--- src/rtl/hack_screen_scanout_pkg.sv ---
// Shared types and screen geometry for the Hack screen scan-out reader.
package hack_screen_scanout_pkg;

    typedef enum logic [2:0] {
        ST_IDLE,
        ST_FETCH,
        ST_WAIT,
        ST_SHIFT,
        ST_HBLANK,
        ST_VBLANK
    } state_t;

    localparam logic [15:0] SCREEN_BASE  = 16'h4000;
    localparam int          SCREEN_WORDS = 8192;
    localparam int          SCREEN_W     = 512;
    localparam int          SCREEN_H     = 256;
    localparam int          PIX_PER_WORD = 16;

endpackage

--- src/rtl/hack_screen_scanout_shifter.sv ---
// Word-to-pixel serializer: loads one screen word and emits it LSB first,
// applying the optional polarity inversion on the way out.
module hack_pixel_shifter
    import hack_screen_scanout_pkg::*;
#(
    parameter bit INVERT = 1'b0
) (
    input  logic        clk,
    input  logic        rst_n,
    input  logic        i_load,
    input  logic [15:0] i_data,
    input  logic        i_shift,
    output logic        o_pix,
    output logic        o_empty,
    output logic        o_full,
    output logic        o_last
);

    localparam logic [4:0] LP_FULL = 5'(PIX_PER_WORD);

    logic [15:0] r_shreg;
    logic [4:0]  r_cnt;

    always_ff @(posedge clk or negedge rst_n) begin
        if (!rst_n) begin
            r_shreg <= 16'h0000;
            r_cnt   <= 5'd0;
        end else if (i_load) begin
            r_shreg <= i_data;
            r_cnt   <= LP_FULL;
        end else if (i_shift && (r_cnt != 5'd0)) begin
            r_shreg <= {1'b0, r_shreg[15:1]};
            r_cnt   <= r_cnt - 5'd1;
        end
    end

    assign o_pix   = r_shreg[0] ^ INVERT;
    assign o_empty = (r_cnt == 5'd0);
    assign o_full  = (r_cnt == LP_FULL);
    assign o_last  = (r_cnt == 5'd1);

endmodule

--- src/rtl/hack_screen_scanout.sv ---
// Raster scan-out of Hack screen RAM into a valid/ready pixel stream with
// line and frame blanking.
//
// state     | meaning
// ----------+-------------------------------------------------
// ST_IDLE   | waiting for enable, counters cleared
// ST_FETCH  | one-cycle read request for the current word
// ST_WAIT   | waiting for mem_rvalid, then load the shifter
// ST_SHIFT  | presenting pixels until all 16 are accepted
// ST_HBLANK | idle cycles after each scanline
// ST_VBLANK | idle cycles after the last scanline of a frame
module hack_screen_scanout
    import hack_screen_scanout_pkg::*;
#(
    parameter logic [15:0] BASE_ADDR      = SCREEN_BASE,
    parameter int          WORDS_PER_LINE = SCREEN_W / PIX_PER_WORD,
    parameter int          LINES          = SCREEN_H,
    parameter int          HBLANK         = 4,
    parameter int          VBLANK         = 16,
    parameter bit          INVERT         = 1'b0
) (
    input  logic        clk,
    input  logic        rst_n,
    input  logic        i_enable,
    output logic        o_mem_req,
    output logic [15:0] o_mem_addr,
    input  logic [15:0] i_mem_rdata,
    input  logic        i_mem_rvalid,
    output logic        o_pix_valid,
    output logic        o_pix_data,
    input  logic        i_pix_ready,
    output logic        o_line_start,
    output logic        o_frame_start
);

    localparam logic [15:0] LP_WPL       = 16'(WORDS_PER_LINE);
    localparam logic [15:0] LP_WORD_LAST = 16'(WORDS_PER_LINE - 1);
    localparam logic [15:0] LP_LINE_LAST = 16'(LINES - 1);
    localparam logic [15:0] LP_HB_LOAD   = 16'(HBLANK - 1);
    localparam logic [15:0] LP_VB_LOAD   = 16'(VBLANK - 1);

    state_t      r_state;
    state_t      w_next;
    logic [15:0] r_word;
    logic [15:0] r_line;
    logic [15:0] r_tmr;

    logic        w_pix;
    logic        w_empty;
    logic        w_full;
    logic        w_last;
    logic        w_load;
    logic        w_pix_valid;
    logic        w_accept;
    logic        w_word_done;
    logic        w_tmr_done;
    logic [15:0] w_addr;

    assign w_load      = (r_state == ST_WAIT) & i_mem_rvalid;
    assign w_pix_valid = (r_state == ST_SHIFT) & ~w_empty;
    assign w_accept    = w_pix_valid & i_pix_ready;
    assign w_word_done = w_accept & w_last;
    assign w_tmr_done  = (r_tmr == 16'd0);
    assign w_addr      = BASE_ADDR + (r_line * LP_WPL) + r_word;

    hack_pixel_shifter #(
        .INVERT (INVERT)
    ) u_shifter (
        .clk     (clk),
        .rst_n   (rst_n),
        .i_load  (w_load),
        .i_data  (i_mem_rdata),
        .i_shift (w_accept),
        .o_pix   (w_pix),
        .o_empty (w_empty),
        .o_full  (w_full),
        .o_last  (w_last)
    );

    always_ff @(posedge clk or negedge rst_n) begin
        if (!rst_n) begin
            r_state <= ST_IDLE;
        end else begin
            r_state <= w_next;
        end
    end

    always_comb begin
        w_next = r_state;
        case (r_state)
            ST_IDLE:   if (i_enable) w_next = ST_FETCH;
            ST_FETCH:  w_next = ST_WAIT;
            ST_WAIT:   if (i_mem_rvalid) w_next = ST_SHIFT;
            ST_SHIFT:  if (w_word_done) w_next = (r_word == LP_WORD_LAST) ? ST_HBLANK : ST_FETCH;
            ST_HBLANK: if (w_tmr_done) w_next = (r_line == LP_LINE_LAST) ? ST_VBLANK : ST_FETCH;
            ST_VBLANK: if (w_tmr_done) w_next = i_enable ? ST_FETCH : ST_IDLE;
            default:   w_next = ST_IDLE;
        endcase
    end

    // Word/line position and the blanking down-counter (terminal count at 0).
    always_ff @(posedge clk or negedge rst_n) begin
        if (!rst_n) begin
            r_word <= 16'd0;
            r_line <= 16'd0;
            r_tmr  <= 16'd0;
        end else begin
            case (r_state)
                ST_IDLE: begin
                    if (i_enable) begin
                        r_word <= 16'd0;
                        r_line <= 16'd0;
                    end
                end
                ST_SHIFT: begin
                    if (w_word_done) begin
                        if (r_word != LP_WORD_LAST) r_word <= r_word + 16'd1;
                        else                        r_tmr  <= LP_HB_LOAD;
                    end
                end
                ST_HBLANK: begin
                    if (!w_tmr_done) begin
                        r_tmr <= r_tmr - 16'd1;
                    end else if (r_line != LP_LINE_LAST) begin
                        r_line <= r_line + 16'd1;
                        r_word <= 16'd0;
                    end else begin
                        r_tmr <= LP_VB_LOAD;
                    end
                end
                ST_VBLANK: begin
                    if (!w_tmr_done) begin
                        r_tmr <= r_tmr - 16'd1;
                    end else begin
                        r_line <= 16'd0;
                        r_word <= 16'd0;
                    end
                end
                default: ;
            endcase
        end
    end

    always_comb begin
        o_mem_req     = 1'b0;
        o_mem_addr    = 16'h0000;
        o_pix_valid   = w_pix_valid;
        o_pix_data    = w_pix_valid & w_pix;
        o_line_start  = w_pix_valid & w_full & (r_word == 16'd0);
        o_frame_start = w_pix_valid & w_full & (r_word == 16'd0) & (r_line == 16'd0);
        if (r_state == ST_FETCH) begin
            o_mem_req  = 1'b1;
            o_mem_addr = w_addr;
        end
    end

endmodule

--- config.mk ---
export PLATFORM = ihp-sg13g2
export DESIGN_NAME = hack_screen_scanout
export DESIGN_NICKNAME = d
export VERILOG_FILES = /design/src/rtl/hack_screen_scanout_pkg.sv /design/src/rtl/hack_screen_scanout_shifter.sv /design/src/rtl/hack_screen_scanout.sv
export SDC_FILE = /design/constraint.sdc
export NUM_CORES = 1
export LEC_CHECK = 0
export BUFFER_PORTS_ARGS = -buffer_cell sg13g2_buf_2
export CORE_MARGIN = 24
export CORE_UTILIZATION = 50
export CTS_BUF_LIST = sg13g2_buf_2
export CTS_CLUSTER_DIAMETER = 50
export DETAILED_ROUTE_END_ITERATION = 8
export PLACE_DENSITY = 0.68
export SLEW_MARGIN = 20
export SYNTH_ARGS = -nofsm -noshare
export SYNTH_HDL_FRONTEND = slang
export SYNTH_HIERARCHICAL = 1
export SYNTH_SLANG_ARGS = --single-unit
--- constraint.sdc ---
create_clock -name clk -period 2.2 [get_ports clk]
set_input_delay 0.44 -clock clk [delete_from_list [all_inputs] [get_ports clk]]
set_output_delay 0.44 -clock clk [all_outputs]
set_load 0.05 [all_outputs]
--- ihp-sg13g2_excerpts/config.mk ---
# From ihp-sg13g2/config.mk (excerpt)
# A value set with ?= is a default, which the design's own settings replace.
export DONT_USE_CELLS += \
sg13g2_lgcp_1 \
sg13g2_sighold \
sg13g2_slgcp_1 \
sg13g2_dfrbp_2
export IO_PLACER_V ?= Metal2
export IO_PLACER_H ?= Metal3
export MIN_ROUTING_LAYER    ?= Metal2
export MAX_ROUTING_LAYER    ?= Metal5
--- ihp-sg13g2_excerpts/tech.lef ---
# From ihp-sg13g2/lef/sg13g2_tech.lef (excerpt)
LAYER Metal1
  TYPE ROUTING ;
  DIRECTION HORIZONTAL ;
  PITCH 0.42 ;
  WIDTH 0.16 ;
END Metal1
LAYER Metal2
  TYPE ROUTING ;
  DIRECTION VERTICAL ;
  PITCH 0.48 ;
  WIDTH 0.20 ;
END Metal2
LAYER Metal3
  TYPE ROUTING ;
  DIRECTION HORIZONTAL ;
  PITCH 0.42 ;
  WIDTH 0.20 ;
END Metal3
LAYER Metal4
  TYPE ROUTING ;
  DIRECTION VERTICAL ;
  PITCH 0.48 ;
  WIDTH 0.20 ;
END Metal4
LAYER Metal5
  TYPE ROUTING ;
  DIRECTION HORIZONTAL ;
  PITCH 0.42 ;
  WIDTH 0.20 ;
END Metal5
# From ihp-sg13g2/lef/sg13g2_stdcell.lef (excerpt)
SITE CoreSite
  CLASS CORE ;
  SIZE 0.48 BY 3.78 ;
END CoreSite
--- ihp-sg13g2_excerpts/setRC.tcl ---
# From ihp-sg13g2/setRC.tcl (excerpt)
# kohm/um and pF/um, for estimates until the routed wires are extracted.
set_layer_rc -layer Metal2 -resistance 2.53519E-03 -capacitance 1.69121E-04
set_layer_rc -layer Metal3 -resistance 1.54329E-03 -capacitance 1.82832E-04
set_layer_rc -layer Metal4 -resistance 6.31424E-04 -capacitance 1.66454E-04
set_layer_rc -layer Metal5 -resistance 6.84051E-04 -capacitance 8.57431E-05
set_wire_rc -signal -resistance 2.07259E-03 -capacitance 1.73072E-04
set_wire_rc -clock -resistance 2.48603E-03 -capacitance 1.44812E-04
--- ihp-sg13g2_excerpts/cells.lib ---
/* An excerpt, not the whole library; the values are those that the flow read. It holds, for a
   selection of cell families, the type with the most instances after synthesis of run 1. Some cells
   of the worst setup path after synthesis of run 1 are included. Delay tables are given for some
   arcs of that path. Everything else is left out. */
/* ihp-sg13g2/lib/sg13g2_stdcell_typ_1p20V_25C.lib */
library (sg13g2_stdcell_typ_1p20V_25C) {
  delay_model : table_lookup;
  capacitive_load_unit (1,pf);
  leakage_power_unit : "1pW";
  time_unit : "1ns";
  voltage_unit : "1V";
  input_threshold_pct_fall : 50;
  input_threshold_pct_rise : 50;
  nom_temperature : 25;
  nom_voltage : 1.2;
  output_threshold_pct_fall : 50;
  output_threshold_pct_rise : 50;
  slew_lower_threshold_pct_fall : 20;
  slew_lower_threshold_pct_rise : 20;
  slew_upper_threshold_pct_fall : 80;
  slew_upper_threshold_pct_rise : 80;
  operating_conditions (sg13g2_stdcell_typ_1p20V_25C) {
    process : 1;
    temperature : 25;
    voltage : 1.2;
  }
  lu_table_template (TIMING_DELAY_7x7ds1) {
    variable_1 : input_net_transition;
    variable_2 : total_output_net_capacitance;
  }
  cell (sg13g2_a21oi_1) {
    area : 9.072;
    cell_leakage_power : 114.477;
    pin (Y) {
      direction : "output";
      function : "!((A1*A2)+B1)";
    }
    pin (A1) {
      direction : "input";
      capacitance : 0.00301392;
    }
    pin (A2) {
      direction : "input";
      capacitance : 0.00304949;
    }
    pin (B1) {
      direction : "input";
      capacitance : 0.00287829;
    }
  }
  cell (sg13g2_buf_2) {
    area : 9.072;
    pin (X) {
      direction : "output";
      function : "A";
      timing () {
        related_pin : "A";
        timing_sense : positive_unate;
        timing_type : combinational;
        cell_fall (TIMING_DELAY_7x7ds1) {
          index_1 ("0.0186, 0.0966, 0.174, 0.3294, 0.6408, 1.263, 2.5074");
          index_2 ("0.001, 0.0468, 0.078, 0.1296, 0.216, 0.36, 0.6");
          values ( \
            "0.0610477, 0.122568, 0.157706, 0.215185, 0.311077, 0.470558, 0.736255", \
            "0.0973287, 0.160149, 0.195372, 0.252816, 0.348678, 0.508213, 0.773823", \
            "0.121182, 0.185907, 0.221283, 0.278717, 0.374545, 0.533945, 0.799671", \
            "0.154834, 0.224317, 0.259635, 0.317004, 0.4127, 0.572011, 0.837483", \
            "0.200369, 0.278554, 0.314848, 0.371552, 0.466412, 0.625818, 0.890958", \
            "0.25536, 0.348347, 0.386094, 0.442896, 0.537948, 0.696205, 0.961124", \
            "0.323575, 0.436744, 0.478766, 0.539276, 0.635419, 0.794093, 1.05872" \
          );
        }
      }
    }
    pin (A) {
      direction : "input";
      capacitance : 0.00261926;
    }
  }
  cell (sg13g2_dfrbpq_1) {
    area : 48.9888;
    cell_leakage_power : 510.516;
    pin (Q) {
      direction : "output";
      function : "IQ";
    }
    pin (CLK) {
      direction : "input";
      capacitance : 0.00276968;
    }
    pin (D) {
      direction : "input";
      capacitance : 0.00141962;
    }
    pin (RESET_B) {
      direction : "input";
      capacitance : 0.00508666;
    }
    ff (IQ,IQN) {
      clear : "RESET_B'";
      clocked_on : "CLK";
      next_state : "D";
    }
  }
  cell (sg13g2_nand2_1) {
    area : 7.2576;
    cell_leakage_power : 81.2456;
    pin (Y) {
      direction : "output";
      function : "!(A*B)";
      timing () {
        related_pin : "B";
        timing_sense : negative_unate;
        timing_type : combinational;
        cell_fall (TIMING_DELAY_7x7ds1) {
          index_1 ("0.0186, 0.0966, 0.174, 0.3294, 0.6408, 1.263, 2.5074");
          index_2 ("0.001, 0.0234, 0.039, 0.0648, 0.108, 0.18, 0.3");
          values ( \
            "0.0350609, 0.128175, 0.191859, 0.297118, 0.473446, 0.766725, 1.25585", \
            "0.0596944, 0.16506, 0.229528, 0.335047, 0.5114, 0.805367, 1.2942", \
            "0.0739712, 0.196359, 0.264002, 0.370969, 0.547623, 0.84148, 1.33094", \
            "0.0923331, 0.247586, 0.323694, 0.43819, 0.618674, 0.913244, 1.40263", \
            "0.116725, 0.327295, 0.421046, 0.55329, 0.750662, 1.05624, 1.54838", \
            "0.151386, 0.445147, 0.56843, 0.735453, 0.970356, 1.31214, 1.83084", \
            "0.202186, 0.606791, 0.781096, 1.00635, 1.30755, 1.72415, 2.31785" \
          );
        }
      }
    }
    pin (A) {
      direction : "input";
      capacitance : 0.00288593;
    }
    pin (B) {
      direction : "input";
      capacitance : 0.00297812;
    }
  }
  cell (sg13g2_nor2_1) {
    area : 7.2576;
    cell_leakage_power : 82.9235;
    pin (Y) {
      direction : "output";
      function : "!(A+B)";
    }
    pin (A) {
      direction : "input";
      capacitance : 0.00304068;
    }
    pin (B) {
      direction : "input";
      capacitance : 0.00291906;
    }
  }
  cell (sg13g2_o21ai_1) {
    area : 9.072;
    cell_leakage_power : 126.64;
    pin (Y) {
      direction : "output";
      function : "!((A1+A2)*B1)";
    }
    pin (A1) {
      direction : "input";
      capacitance : 0.00337155;
    }
    pin (A2) {
      direction : "input";
      capacitance : 0.0033406;
    }
    pin (B1) {
      direction : "input";
      capacitance : 0.00320963;
    }
  }
}
# Word level (Yosys, flattened, before mapping)

Cells that the tools add are included.

Register bits after elaboration: 72
Bits of input ports: 21
Output and inout bits: 21
Logic and storage cells: 88

$add $sub $neg: 6
Equal/unequal tests: 21
Multiplexer cells: 31
Bitwise gates (word level): 9
Reduce and logical (&&, ||, !) cells: 15

Operator list:

| operator                                                                | number |
|---|---|
| 16-bit two-way mux                                                      | 16 |
| 16-bit case mux with 3 select lines                                     | 2 |
| 16-bit case mux with 4 select lines                                     | 1 |
| 16-bit zero test                                                        | 3 |
| 16-bit by 1-bit adder with 16-bit output (second input constant)        | 2 |
| 3-bit two-way mux                                                       | 7 |
| 3-bit case mux with 6 select lines                                      | 1 |
| 15-bit by 16-bit adder with 16-bit output (first input constant)        | 1 |
| 16-bit adder                                                            | 1 |
| 16-bit by 5-bit equality test with 1-bit output (second input constant) | 1 |
| 16-bit by 8-bit equality test with 1-bit output (second input constant) | 1 |
| 16-bit by 5-bit != test with 1-bit output (second input constant)       | 1 |
| 16-bit by 8-bit != test with 1-bit output (second input constant)       | 1 |
| 2-bit != test (second input constant)                                   | 8 |
| 16-bit by 1-bit subtractor with 16-bit output (second input constant)   | 1 |
| 5-bit AND reduction                                                     | 3 |
| 5-bit two-way mux                                                       | 2 |
| 1-bit AND                                                               | 8 |
| 7-bit AND reduction                                                     | 1 |
| 3-bit by 2-bit equality test with 1-bit output (second input constant)  | 2 |
| 3-bit equality test (second input constant)                             | 2 |
| 3-bit nonzero test                                                      | 2 |
| 5-bit by 1-bit equality test with 1-bit output (second input constant)  | 1 |
| 5-bit equality test (second input constant)                             | 1 |
| 12 further kinds                                                        | 13 |

# Longest topological paths before layout

Gate-level depths: netlist of run 1.

Word-level depth: 7
Depth in mapped cells: 13
Gate-level depth less buffers: 11

# Cells and area by module

The synthesis of run 1 kept the hierarchy.

By module, submodules not included:

| module              | instances | cells an instance | area each (um^2) | sequential area each (um^2) |
|---|---|---|---|---|
| hack_screen_scanout | 1         | 459               | 6221.3           | 2498.4 |
| hack_pixel_shifter  | 1         | 120               | 1937.2           | 1028.8 |

# Least setup slack after synthesis of run 1

No wires, ideal clock.

Kind: register to output
Start: register r_word[6]
End: output port o_mem_addr[15]
Arrival: 1.776 ns
Required time: 1.760 ns
Path slack: -0.016 ns
Cell stages (with the launch flop): 11
Path buffers: 1
Cell sequence: dfrbpq_1 -> buf_2 -> nor2_1 -> or2_1 -> o21ai_1 -> a221oi_1 -> nor4_1 -> nor3_1 -> nand2_1 -> and2_1 -> a221oi_1

Cells in the longest elaborated chain, start to end: 2

Ends and longest elaborated chain:

| element                  | RTL line                   | source |
|---|---|---|
| start: declaration       | hack_screen_scanout.sv:44  | `logic [15:0] r_word;` |
| start signal: assignment | hack_screen_scanout.sv:117 | `if (r_word != LP_WORD_LAST) r_word <= r_word + 16'd1;` |
| 16-bit adder             | hack_screen_scanout.sv:64  | `assign w_addr = BASE_ADDR + (r_line * LP_WPL) + r_word;` |
| 16-bit two-way mux       | hack_screen_scanout.sv:151 | `if (r_state == ST_FETCH) begin` |
| end: declaration         | hack_screen_scanout.sv:26  | `output logic [15:0] o_mem_addr,` |

No other way between the ends.

# Final worst setup path of run 1

Start: register r_word[6]
End: output port o_mem_addr[14]

The elaborated chain is that of the path after synthesis.

# Use of the excerpt's cells after synthesis of run 1

Cells by type:

| library cell                  | number | area (um^2) |
|---|---|---|
| o21ai_1                       | 88     | 798.3 |
| dfrbpq_1                      | 72     | 3527.2 |
| nor2_1                        | 60     | 435.5 |
| nand2_1                       | 56     | 406.4 |
| a21oi_1                       | 44     | 399.2 |
| buf_2                         | 9      | 81.6 |
| types not in the excerpt (27) | 250    | 2510.3 |
| all cells                     | 579    | 8158.5 |

# Slew, load and delay along the worst setup path after synthesis of run 1

No wires, ideal clock.

Kind: register to output
Launch clock arrival: 0.0000 ns

Arc by arc:

| library cell | arc      | edges        | slew at the input (ns) | fanout | load (pF) | arc delay (ns) | arrival at the output (ns) |
|---|---|---|---|---|---|---|---|
| dfrbpq_1     | CLK -> Q | rise -> fall | 0.0000                 | 1      | 0.0026    | 0.1492         | 0.1492 |
| buf_2        | A -> X   | fall -> fall | 0.0190                 | 10     | 0.0325    | 0.1036         | 0.2527 |
| nor2_1       | A -> Y   | fall -> rise | 0.0613                 | 3      | 0.0089    | 0.1028         | 0.3555 |
| or2_1        | A -> X   | rise -> rise | 0.0972                 | 2      | 0.0091    | 0.1178         | 0.4733 |
| o21ai_1      | A1 -> Y  | rise -> fall | 0.0492                 | 2      | 0.0054    | 0.0760         | 0.5492 |
| a221oi_1     | C1 -> Y  | fall -> rise | 0.0540                 | 3      | 0.0090    | 0.1340         | 0.6832 |
| nor4_1       | B -> Y   | rise -> fall | 0.1809                 | 1      | 0.0030    | 0.0915         | 0.7748 |
| nor3_1       | A -> Y   | fall -> rise | 0.0581                 | 4      | 0.0150    | 0.2143         | 0.9891 |
| nand2_1      | B -> Y   | rise -> fall | 0.2236                 | 4      | 0.0114    | 0.1414         | 1.1305 |
| and2_1       | B -> X   | fall -> fall | 0.0990                 | 1      | 0.0030    | 0.1031         | 1.2337 |
| a221oi_1     | B2 -> Y  | fall -> rise | 0.0232                 | 1      | 0.0500    | 0.5426         | 1.7763 |

Arrival: 1.7763 ns
Required time: 1.7600 ns
Path slack: -0.0163 ns

==> qor.csv, run 1 <==
metric,value,unit
Seq cells post-synth,72,
Most used DFF post-synth,dfrbpq_1,
top-area cell type share of the netlist area,43.23,%
Die W,175.7,um
max-fanout violation count,1,
Final Cycle Share,105.0,%
Initial Utilization,51.23,%
vias in the first global route,4136,
Final Setup Violations,3,
synth cell count leaders,"88 x o21ai_1, 72 x dfrbpq_1, 60 x nor2_1",
Metal4 routed WL,508,um
switching power,967.3,uW
ratio of cells with drive above 1 in the final layout,13.73,%
Arrival @ worst endpoint,1.87,ns
TAP cells,0,
total track usage,6.760,%
clock skew,0.01112,ns
first-pass GRT wire length,24.69,mm
max cap viols,0,
most frequent cell after synthesis,o21ai_1,
Die H,175.7,um
slowest cell on the critical path,dfrbpq_2,
leakage,479.4,nW
DP Cell Count,623,
DP HPWL,11.32,mm
final core occ,55.94,%
combinational power share,25.1,%
crit-path cells,"a22oi_1, or2_1, o21ai_1, a221oi_1, buf_2, nor4_2, nor3_2, o21ai_1, buf_1, nand3_1, a21oi_2, buf_8",
vias per std cell,6.371,
Worst VDD drop,9.084,mV
CTS max path bufs,2,
via count,4224,
CTS root buffer,buf_2,
H-Tree Depth,4,
"CP delay by family, top",compound AO/OA/AOI/OAI gates,
"non-filler cells, final",663,
port bufs,41,
n_diodes,0,
synthesis warning total,4,
fin nets,678,
Sw Ratio,27.76,%
CP max FO,4,
Synth area leaders,"dfrbpq_1 43%, o21ai_1 9.8%, nor2_1 5.3%",
residual overflow from global routing,0,
area grow syn2layout,9.184,%
num ports,42,
total routed wirelength,15.08,mm
# hold bufs at CTS,0,
"antenna viol nets, final",0,
Filler Cell Count,899,
worst-skew pair later-pin latency,0.33,ns
die area,30890,sq um
HP Class,input port to flop,
Mapped Area,8159,sq um
core area,15930,sq um
Worst-Margin Slew,0.4431,ns
f_max,0.4330,GHz
Unique masters post-synth,33,
Worst EP required,1.76,ns
Max-slew headroom,82.33,%
Metal2 WL,8.283,mm
Syn Area/Cell,14.09,sq um
WP buf/inv,3,
Worst Setup End Kind,output pin,
Startpoint Class,flop,
final-report hold violation count,0,
FP Rows,33,
Final Critical Period,2.310,ns
clock network fraction of total power,13.3,%
status,"finished, violations left",
DR WL/cell,22.74,um
routed wire length on Metal3,6.288,mm
Post-Syn Nets,600,
Yosys top cell by area,dfrbpq_1,
TritonCTS Sinks,72,
CTS tree,done,
internal power,2.517,mW
pwr dens,391.1,nW/um^2
largest net degree at the start of global routing,17,
CTS Buf Count,17,
Initial DRT Pass Iterations,4,
initial antenna violation count,0,
RSZ-0062 raised after global routing,true,
Post-Synthesis Cells,579,
CP most frequent cell,o21ai_1,
Final Max Tran Viols,0,
GPL Wtd Cong,0.5072,
sequential share of the synthesized area,43.23,%
Flop pwr share,61.6,%
failing checks,"max-fanout violations, negative setup slack",
"Largest stage delay, worst path",0.21,ns
post-route worst setup slack,-0.1097,ns
clock-pin slew on the worst setup and hold paths,0.07,ns
drc violations,0,
drt first-iter violations,311,
WS Path Type,flop to output pin,
cell type report:
cell class | count | area, sq um | area share, %
sequential | 72 | 3536 | 39.69
clock buffer | 17 | 154.2 | 1.731
timing repair buffer | 108 | 930.8 | 10.45
clock inverter | 8 | 43.55 | 0.4888
inverter | 32 | 174.2 | 1.955
multi-input combinational | 426 | 4070 | 45.68
per-layer routing:
| metal | vias to the layer above | track usage, % | part of all wire [%] |
|---|---|---|---|
| Metal1 | 2171 | - | - |
| Metal2 | 1932 | 18.12 | 55 |
| Metal3 | 121 | 9.833 | 42 |
| Metal4 | 0 | 0.05839 | 3.4 |
| Metal5 | - | 0 | 0 |
timing repair:
action,4_1_cts,5_1_grt
resized for setup,18,5
setup buffers,11,5
setup endpoints to repair,4,7
endpoints found under the hold margin,0,0
pin swaps,10,10
layout by cell type (no fill, tap or decap), types with 5 or more instances in the layout:
| master | instances |
|---|---|
| buf_2 | 54 |
| nand2_2 | 12 |
| nand2b_1 | 13 |
| and2_1 | 29 |
| a21o_1 | 10 |
| inv_1 | 40 |
| dfrbpq_2 | 5 |
| or2_1 | 8 |
| a21oi_1 | 42 |
| nor3_1 | 8 |
| nand2_1 | 55 |
| nor4_1 | 10 |
| buf_1 | 65 |
| nor2_1 | 57 |
| o21ai_1 | 88 |
| nand3_1 | 13 |
| dfrbpq_1 | 67 |
| xnor2_1 | 14 |
| xor2_1 | 5 |
| and4_1 | 7 |
| a22oi_1 | 22 |
| nor2b_1 | 7 |
cell families after synthesis:
| logic type | Yosys count | share of synthesized area, % |
|---|---|---|
| AND/OR/NAND/NOR | 237 | 25.35 |
| AO/OA/AOI/OAI | 168 | 19.87 |
| buffers and inverters | 81 | 7.717 |
| flip-flops | 72 | 43.23 |
| XOR/XNOR | 19 | 3.380 |
| multiplexers | 2 | 0.4448 |
registers in the layout (all words and copies together), names as in the netlist:
name / flops
u_shifter/r_cnt: 5
r_state: 3
r_tmr: 16
r_line: 16
r_word: 16
u_shifter/r_shreg: 16
tightest hold or removal path: cells and delay by family:
family | cells | cell delay, ns
AOI/OAI and AO/OA | 1 | 0.04
and+or+nand+nor | 1 | 0.04
buffers and inverters | 1 | 0.06
path summary, 6_finish.rpt:
check	start	endpoint	slack, ns	depth (start not counted)
min in group asynchronous	rst_n	r_tmr[7]	0.34	1
max in group asynchronous	rst_n	r_word[13]	1.30	3
max	r_word[6]	o_mem_addr[14]	-0.11	12
max reg2reg	r_word[5]	r_word[14]	0.24	10
min reg2reg	u_shifter/r_shreg[0]	u_shifter/r_shreg[0]	0.30	2
min	i_mem_rdata[15]	u_shifter/r_shreg[15]	0.27	3
power groups by stage:
stage | Combinational (mW) | Sequential (mW) | Clock, mW
floorplan | 0.725 | 2.13 | 0
global placement | 0.840 | 2.17 | 0
detailed placement | 0.864 | 2.18 | 0
CTS | 0.877 | 2.15 | 0.479
global route | 0.978 | 2.16 | 0.532
finish | 0.873 | 2.15 | 0.464
stage by stage:
stage	instance area, sq um	power, mW	hold slack (ns)	TNS, ns	worst slack [ns]
3_5_place_dp	8477	3.040	0.2838	0	0.1626
2_1_floorplan	8167	2.857	0.2680	0	0.02150
3_3_place_gp	8477	3.008	0.2821	0	0.2606
4_1_cts	8845	3.501	0.2492	-0.2940	-0.1656
6_report	8909	3.485	0.2748	-0.2174	-0.1097
5_1_grt	8909	3.673	0.2291	-0.9142	-0.3195
(Power assumes the default switching activity.)
==> run 2: changes to the inputs <==
--- a/config.mk
+++ b/config.mk
@@ -7,11 +7,11 @@
 export LEC_CHECK = 0
 export BUFFER_PORTS_ARGS = -buffer_cell sg13g2_buf_2
 export CORE_MARGIN = 24
-export CORE_UTILIZATION = 50
+export CORE_UTILIZATION = 61
 export CTS_BUF_LIST = sg13g2_buf_2
 export CTS_CLUSTER_DIAMETER = 50
 export DETAILED_ROUTE_END_ITERATION = 8
-export PLACE_DENSITY = 0.68
+export PLACE_DENSITY = 0.81
 export SLEW_MARGIN = 20
 export SYNTH_ARGS = -nofsm -noshare
 export SYNTH_HDL_FRONTEND = slang
==> qor.csv, run 2 (synthesis results as in run 1) <==
metric,value,unit
TritonCTS Sinks,72,
failing checks,"max-fanout violations, negative setup slack",
Worst-Margin Slew,0.3848,ns
clock network fraction of total power,13.1,%
Die W,163.7,um
Sw Ratio,27.74,%
"commonest non-fill, non-tap cell in the layout",o21ai_1,
Arrival @ worst endpoint,1.86,ns
pwr dens,390.4,nW/um^2
highest routed layer,Metal4,
DR WL/cell,22.43,um
Max-slew headroom,84.66,%
fin nets,683,
switching power,967.8,uW
Final Setup Violations,3,
worst-skew pair later-pin latency,0.32,ns
TAP cells,0,
CP most frequent cell,a221oi_1,
vias in the first global route,4098,
routed wire length on Metal3,6.145,mm
ratio of cells with drive above 1 in the final layout,14.07,%
port bufs,41,
crit-path cells,"a22oi_1, or2_1, o21ai_1, a221oi_1, buf_2, nor4_2, nor3_2, buf_1, a21o_1, a221oi_1, buf_4",
post-route worst setup slack,-0.09795,ns
Metal2 WL,8.183,mm
max cap viols,0,
via count,4255,
Final Max Tran Viols,0,
Startpoint Class,flop,
Worst VDD drop,5.156,mV
drc violations,0,
GPL Wtd Cong,0.5401,
CP max FO,4,
Initial Utilization,64.61,%
n_diodes,0,
Final Cycle Share,104.5,%
WP buf/inv,3,
internal power,2.521,mW
H-Tree Depth,4,
CTS max path bufs,2,
DP HPWL,11.08,mm
Filler Cell Count,605,
num ports,42,
CTS Buf Count,17,
vias per std cell,6.370,
final core occ,70.78,%
Worst Setup End Kind,output pin,
Metal4 routed WL,653,um
drt first-iter violations,364,
leakage,279.0,nW
dpl ws,0.2123,ns
Initial DRT Pass Iterations,4,
most frequent cells in the layout,"88 x o21ai_1, 69 x buf_1, 66 x dfrbpq_1",
first-pass GRT wire length,24.69,mm
core area,12630,sq um
largest net degree at the start of global routing,17,
CTS root buffer,buf_2,
clock-pin slew on the worst setup and hold paths,0.06,ns
final-report hold violation count,0,
CTS tree,done,
Worst EP required,1.76,ns
HP Class,input port to flop,
residual overflow from global routing,0,
RSZ-0062 raised after global routing,true,
area grow syn2layout,9.540,%
total track usage,7.870,%
slowest cell on the critical path,dfrbpq_2,
initial antenna violation count,0,
max-fanout violation count,1,
clock skew,0.01083,ns
launching point of the worst reg2reg path,r_tmr[0],
status,"finished, violations left",
"CP delay by family, top",compound AO/OA/AOI/OAI gates,
crit path launch,r_word[6],
Final Critical Period,2.298,ns
f_max,0.4352,GHz
combinational power share,25.5,%
total routed wirelength,14.98,mm
"Largest stage delay, worst path",0.22,ns
"antenna viol nets, final",0,
FP Rows,29,
WS Path Type,flop to output pin,
Flop pwr share,61.4,%
min-delay src,i_mem_rdata[15],
die area,26780,sq um
Die H,163.7,um
## run 2: cell types whose count changed in the layout (fill, tap and decap cells not counted), sizes merged
cell / before / now
buf: 125 / 130
## run 2: power by group through the flow
stage | clock (mW) | sequential (mW) | combinational (mW)
2_1_floorplan | 0 | 2.13 | 0.725
3_3_place_gp | 0 | 2.17 | 0.836
3_5_place_dp | 0 | 2.17 | 0.867
4_1_cts | 0.469 | 2.14 | 0.879
5_1_grt | 0.518 | 2.16 | 0.986
6_report | 0.457 | 2.14 | 0.889
## run 2: path summary, 6_finish.rpt
kind | endpoint | slack, ns | depth (start not counted)
worst max-delay path | o_mem_addr[15] | -0.1 | 11
worst min-delay path | u_shifter/r_shreg[15] | 0.28 | 3
worst max register to register | r_line[15] | 0.22 | 10
worst min register to register | u_shifter/r_shreg[3] | 0.31 | 2
max in group asynchronous | r_word[4] | 1.27 | 4
min in group asynchronous | r_tmr[1] | 0.32 | 1
## run 2: repair_timing
action | 4_1_cts | 5_1_grt
gates resized for setup | 20 | 5
hold endpoints to repair | 0 | 0
pin swaps | 9 | 12
setup buffers | 18 | 12
endpoints found under the setup margin | 3 | 8
hold buffers | 0 | 0
## run 2: per-layer routing
metal | vias to the layer above | GRT usage (%)
Metal1 | 2189 | -
Metal2 | 1943 | 21.34
Metal3 | 123 | 11.11
Metal4 | 0 | 0.2218
Metal5 | - | 0
## run 2: metrics by stage
| stage | TNS [ns] | area, sq um | hold WS (ns) | cells | power, mW |
|---|---|---|---|---|---|
| floorplan | 0 | 8167 | 0.2680 | 579 | 2.857 |
| global placement | 0 | 8442 | 0.2801 | 620 | 3.002 |
| detailed placement | 0 | 8442 | 0.2892 | 620 | 3.039 |
| CTS | -0.07462 | 8874 | 0.2613 | 663 | 3.489 |
| global route | -0.7520 | 8938 | 0.2507 | 668 | 3.660 |
| finish | -0.1885 | 8938 | 0.2825 | 668 | 3.489 |
## run 2: worst reg2reg max path, stage by stage, from the launching register on
cell,delay [ns]
dfrbpq_1,0.24
or4_1,0.30
nor4_2,0.20
nand3b_1,0.17
a21oi_2,0.12
nand2_2,0.08
a21o_1,0.20
nor2_2,0.13
buf_1,0.18
nand3_1,0.13
o21ai_1,0.10
## run 2: area by class of cell
class	count	area, sq um	share of cell area [%]
Clock inverter	8	43.55	0.4872
Multi-Input combinational cell	426	4073	45.57
Inverter	32	174.2	1.949
Timing Repair Buffer	113	954.4	10.68
Sequential cell	72	3538	39.59
Clock buffer	17	154.2	1.726
==> run 3: changes to the inputs <==
--- a/config.mk
+++ b/config.mk
@@ -12,6 +12,7 @@
 export CTS_CLUSTER_DIAMETER = 50
 export DETAILED_ROUTE_END_ITERATION = 8
 export PLACE_DENSITY = 0.81
+export REMOVE_ABC_BUFFERS = 1
 export SLEW_MARGIN = 20
 export SYNTH_ARGS = -nofsm -noshare
 export SYNTH_HDL_FRONTEND = slang
==> qor.csv, run 3 (synthesis results as in run 1) <==
metric,value,unit
clock-pin slew on the worst setup and hold paths,0.06,ns
Worst Setup End Kind,output pin,
clock skew,0.01337,ns
pwr dens,391.9,nW/um^2
Worst Hold Depth,3,
H-Tree Depth,4,
GPL Wtd Cong,0.5104,
vias per std cell,6.501,
Final Critical Period,2.358,ns
Final Cycle Share,107.2,%
via count,4323,
TritonCTS Sinks,72,
f_max,0.4241,GHz
Flop pwr share,61.6,%
fin nets,680,
residual overflow from global routing,0,
n_diodes,0,
clock network fraction of total power,13.0,%
most frequent cells in the layout,"88 x o21ai_1, 66 x dfrbpq_1, 65 x buf_1",
"commonest non-fill, non-tap cell in the layout",o21ai_1,
# hold bufs at CTS,0,
WS Path Type,flop to output pin,
min-delay src,i_mem_rdata[14],
Sw Ratio,27.76,%
Worst EP required,1.76,ns
CP max FO,4,
CTS tree,done,
Metal4 routed WL,1.139,mm
FF-to-FF End,r_word[6],
initial antenna violation count,0,
first-pass GRT wire length,24.26,mm
TAP cells,0,
Startpoint Class,flop,
Die W,163.7,um
combinational power share,25.4,%
drc violations,0,
worst-skew pair later-pin latency,0.32,ns
max-fanout violation count,1,
die area,26780,sq um
CTS max path bufs,2,
Most Crowded Layer GR,Metal2,
launching point of the worst reg2reg path,r_word[6],
"non-filler cells, final",665,
area grow syn2layout,9.228,%
Initial Utilization,64.61,%
Metal2 Use GR,20.79,%
final-report hold violation count,0,
port bufs,41,
Metal2 WL,8.121,mm
Final Setup Violations,3,
RSZ-0062 raised after global routing,true,
Initial DRT Pass Iterations,5,
leakage,282.1,nW
max cap viols,0,
total routed wirelength,15.46,mm
post-route worst setup slack,-0.1579,ns
worst reg-to-reg setup slack,0.15,ns
DP Area,8450,sq um
DP Cell Count,622,
HP Class,input port to flop,
multi-input combinational cell area,4073,sq um
DP HPWL,11.39,mm
drt first-iter violations,281,
vias in the first global route,4013,
ratio of cells with drive above 1 in the final layout,14.29,%
FP Rows,29,
total track usage,7.747,%
routed wire length on Metal3,6.191,mm
internal power,2.523,mW
"antenna viol nets, final",0,
status,"finished, violations left",
GR Util Metal4,0.6653,%
core area,12630,sq um
switching power,969.4,uW
Worst Hold End,u_shifter/r_shreg[14],
post-route cell area,8912,sq um
Arrival @ worst endpoint,1.92,ns
failing checks,"max-fanout violations, negative setup slack",
r2r worst-path depth,11,
GRT Metal3 Usage,10.75,%
Worst VDD drop,7.538,mV
Max-slew headroom,84.79,%
num ports,42,
CTS Buf Count,17,
largest net degree at the start of global routing,17,
Filler Cell Count,595,
CTS root buffer,buf_2,
FF+latch area,3538,sq um
DR WL/cell,23.25,um
Worst-Margin Slew,0.3813,ns
Final Max Tran Viols,0,
Die H,163.7,um
-- run 3: repair_timing --
item,4_1_cts,5_1_grt
setup endpoints to repair,4,5
hold endpoints to repair,0,0
resized for setup,15,11
setup buffers,12,6
pin swaps,7,13
-- run 3: worst max-delay path by stage --
| stage | startpoint | end | slack, ns | cells past startpoint |
|---|---|---|---|---|
| floorplan | r_state[1] | o_frame_start | -0.18 | 4 |
| global placement | r_word[7] | o_mem_addr[15] | 0.16 | 10 |
| detailed placement | r_word[7] | o_mem_addr[15] | 0.02 | 10 |
| CTS | r_line[2] | o_mem_addr[15] | -0.07 | 12 |
| global route | r_word[10] | o_mem_addr[15] | -0.38 | 11 |
| finish | r_line[1] | o_mem_addr[15] | -0.16 | 11 |
-- run 3: cell type report --
type	count	share of cell area, %
sequential	72	39.70
timing repair buffer	110	10.42
clock buffer	17	1.730
inverter	32	1.954
multi-input combinational	426	45.70
clock inverter	8	0.4886
-- run 3: critical path, stage by stage, from the launching register on --
cell and delay, ns:
dfrbpq_2 0.22, a22oi_1 0.11, or2_1 0.13, o21ai_1 0.13
a221oi_1 0.08, buf_2 0.13, nor4_2 0.18, nor3_2 0.08
buf_1 0.09, a21o_1 0.11, a221oi_1 0.17, buf_4 0.17
-- run 3: power by group through the flow --
stage	combinational, mW	sequential [mW]	clock [mW]
floorplan	0.600	2.17	0
global placement	0.829	2.17	0
detailed placement	0.870	2.18	0
CTS	0.876	2.15	0.467
global route	0.978	2.16	0.516
finish	0.888	2.15	0.454
-- run 3: through the flow --
stage	util [%]	worst slack (ns)	hold WS (ns)	TNS (ns)	total power, mW
3_5_place_dp	66.91	0.02120	0.2859	0	3.046
6_report	70.57	-0.1579	0.2897	-0.3084	3.493
2_1_floorplan	-	-0.1783	0.2680	-0.1783	2.767
5_1_grt	70.57	-0.3767	0.2337	-1.435	3.658
3_3_place_gp	66.91	0.1632	0.2814	0	2.999
4_1_cts	69.80	-0.06975	0.2667	-0.1141	3.489
-- run 3: metal layers --
layer   up-vias  share of wire [%]
Metal1     2176                  -
Metal3      198                 40
Metal5        -              0.039
Metal2     1947                 53
Metal4        2                7.4
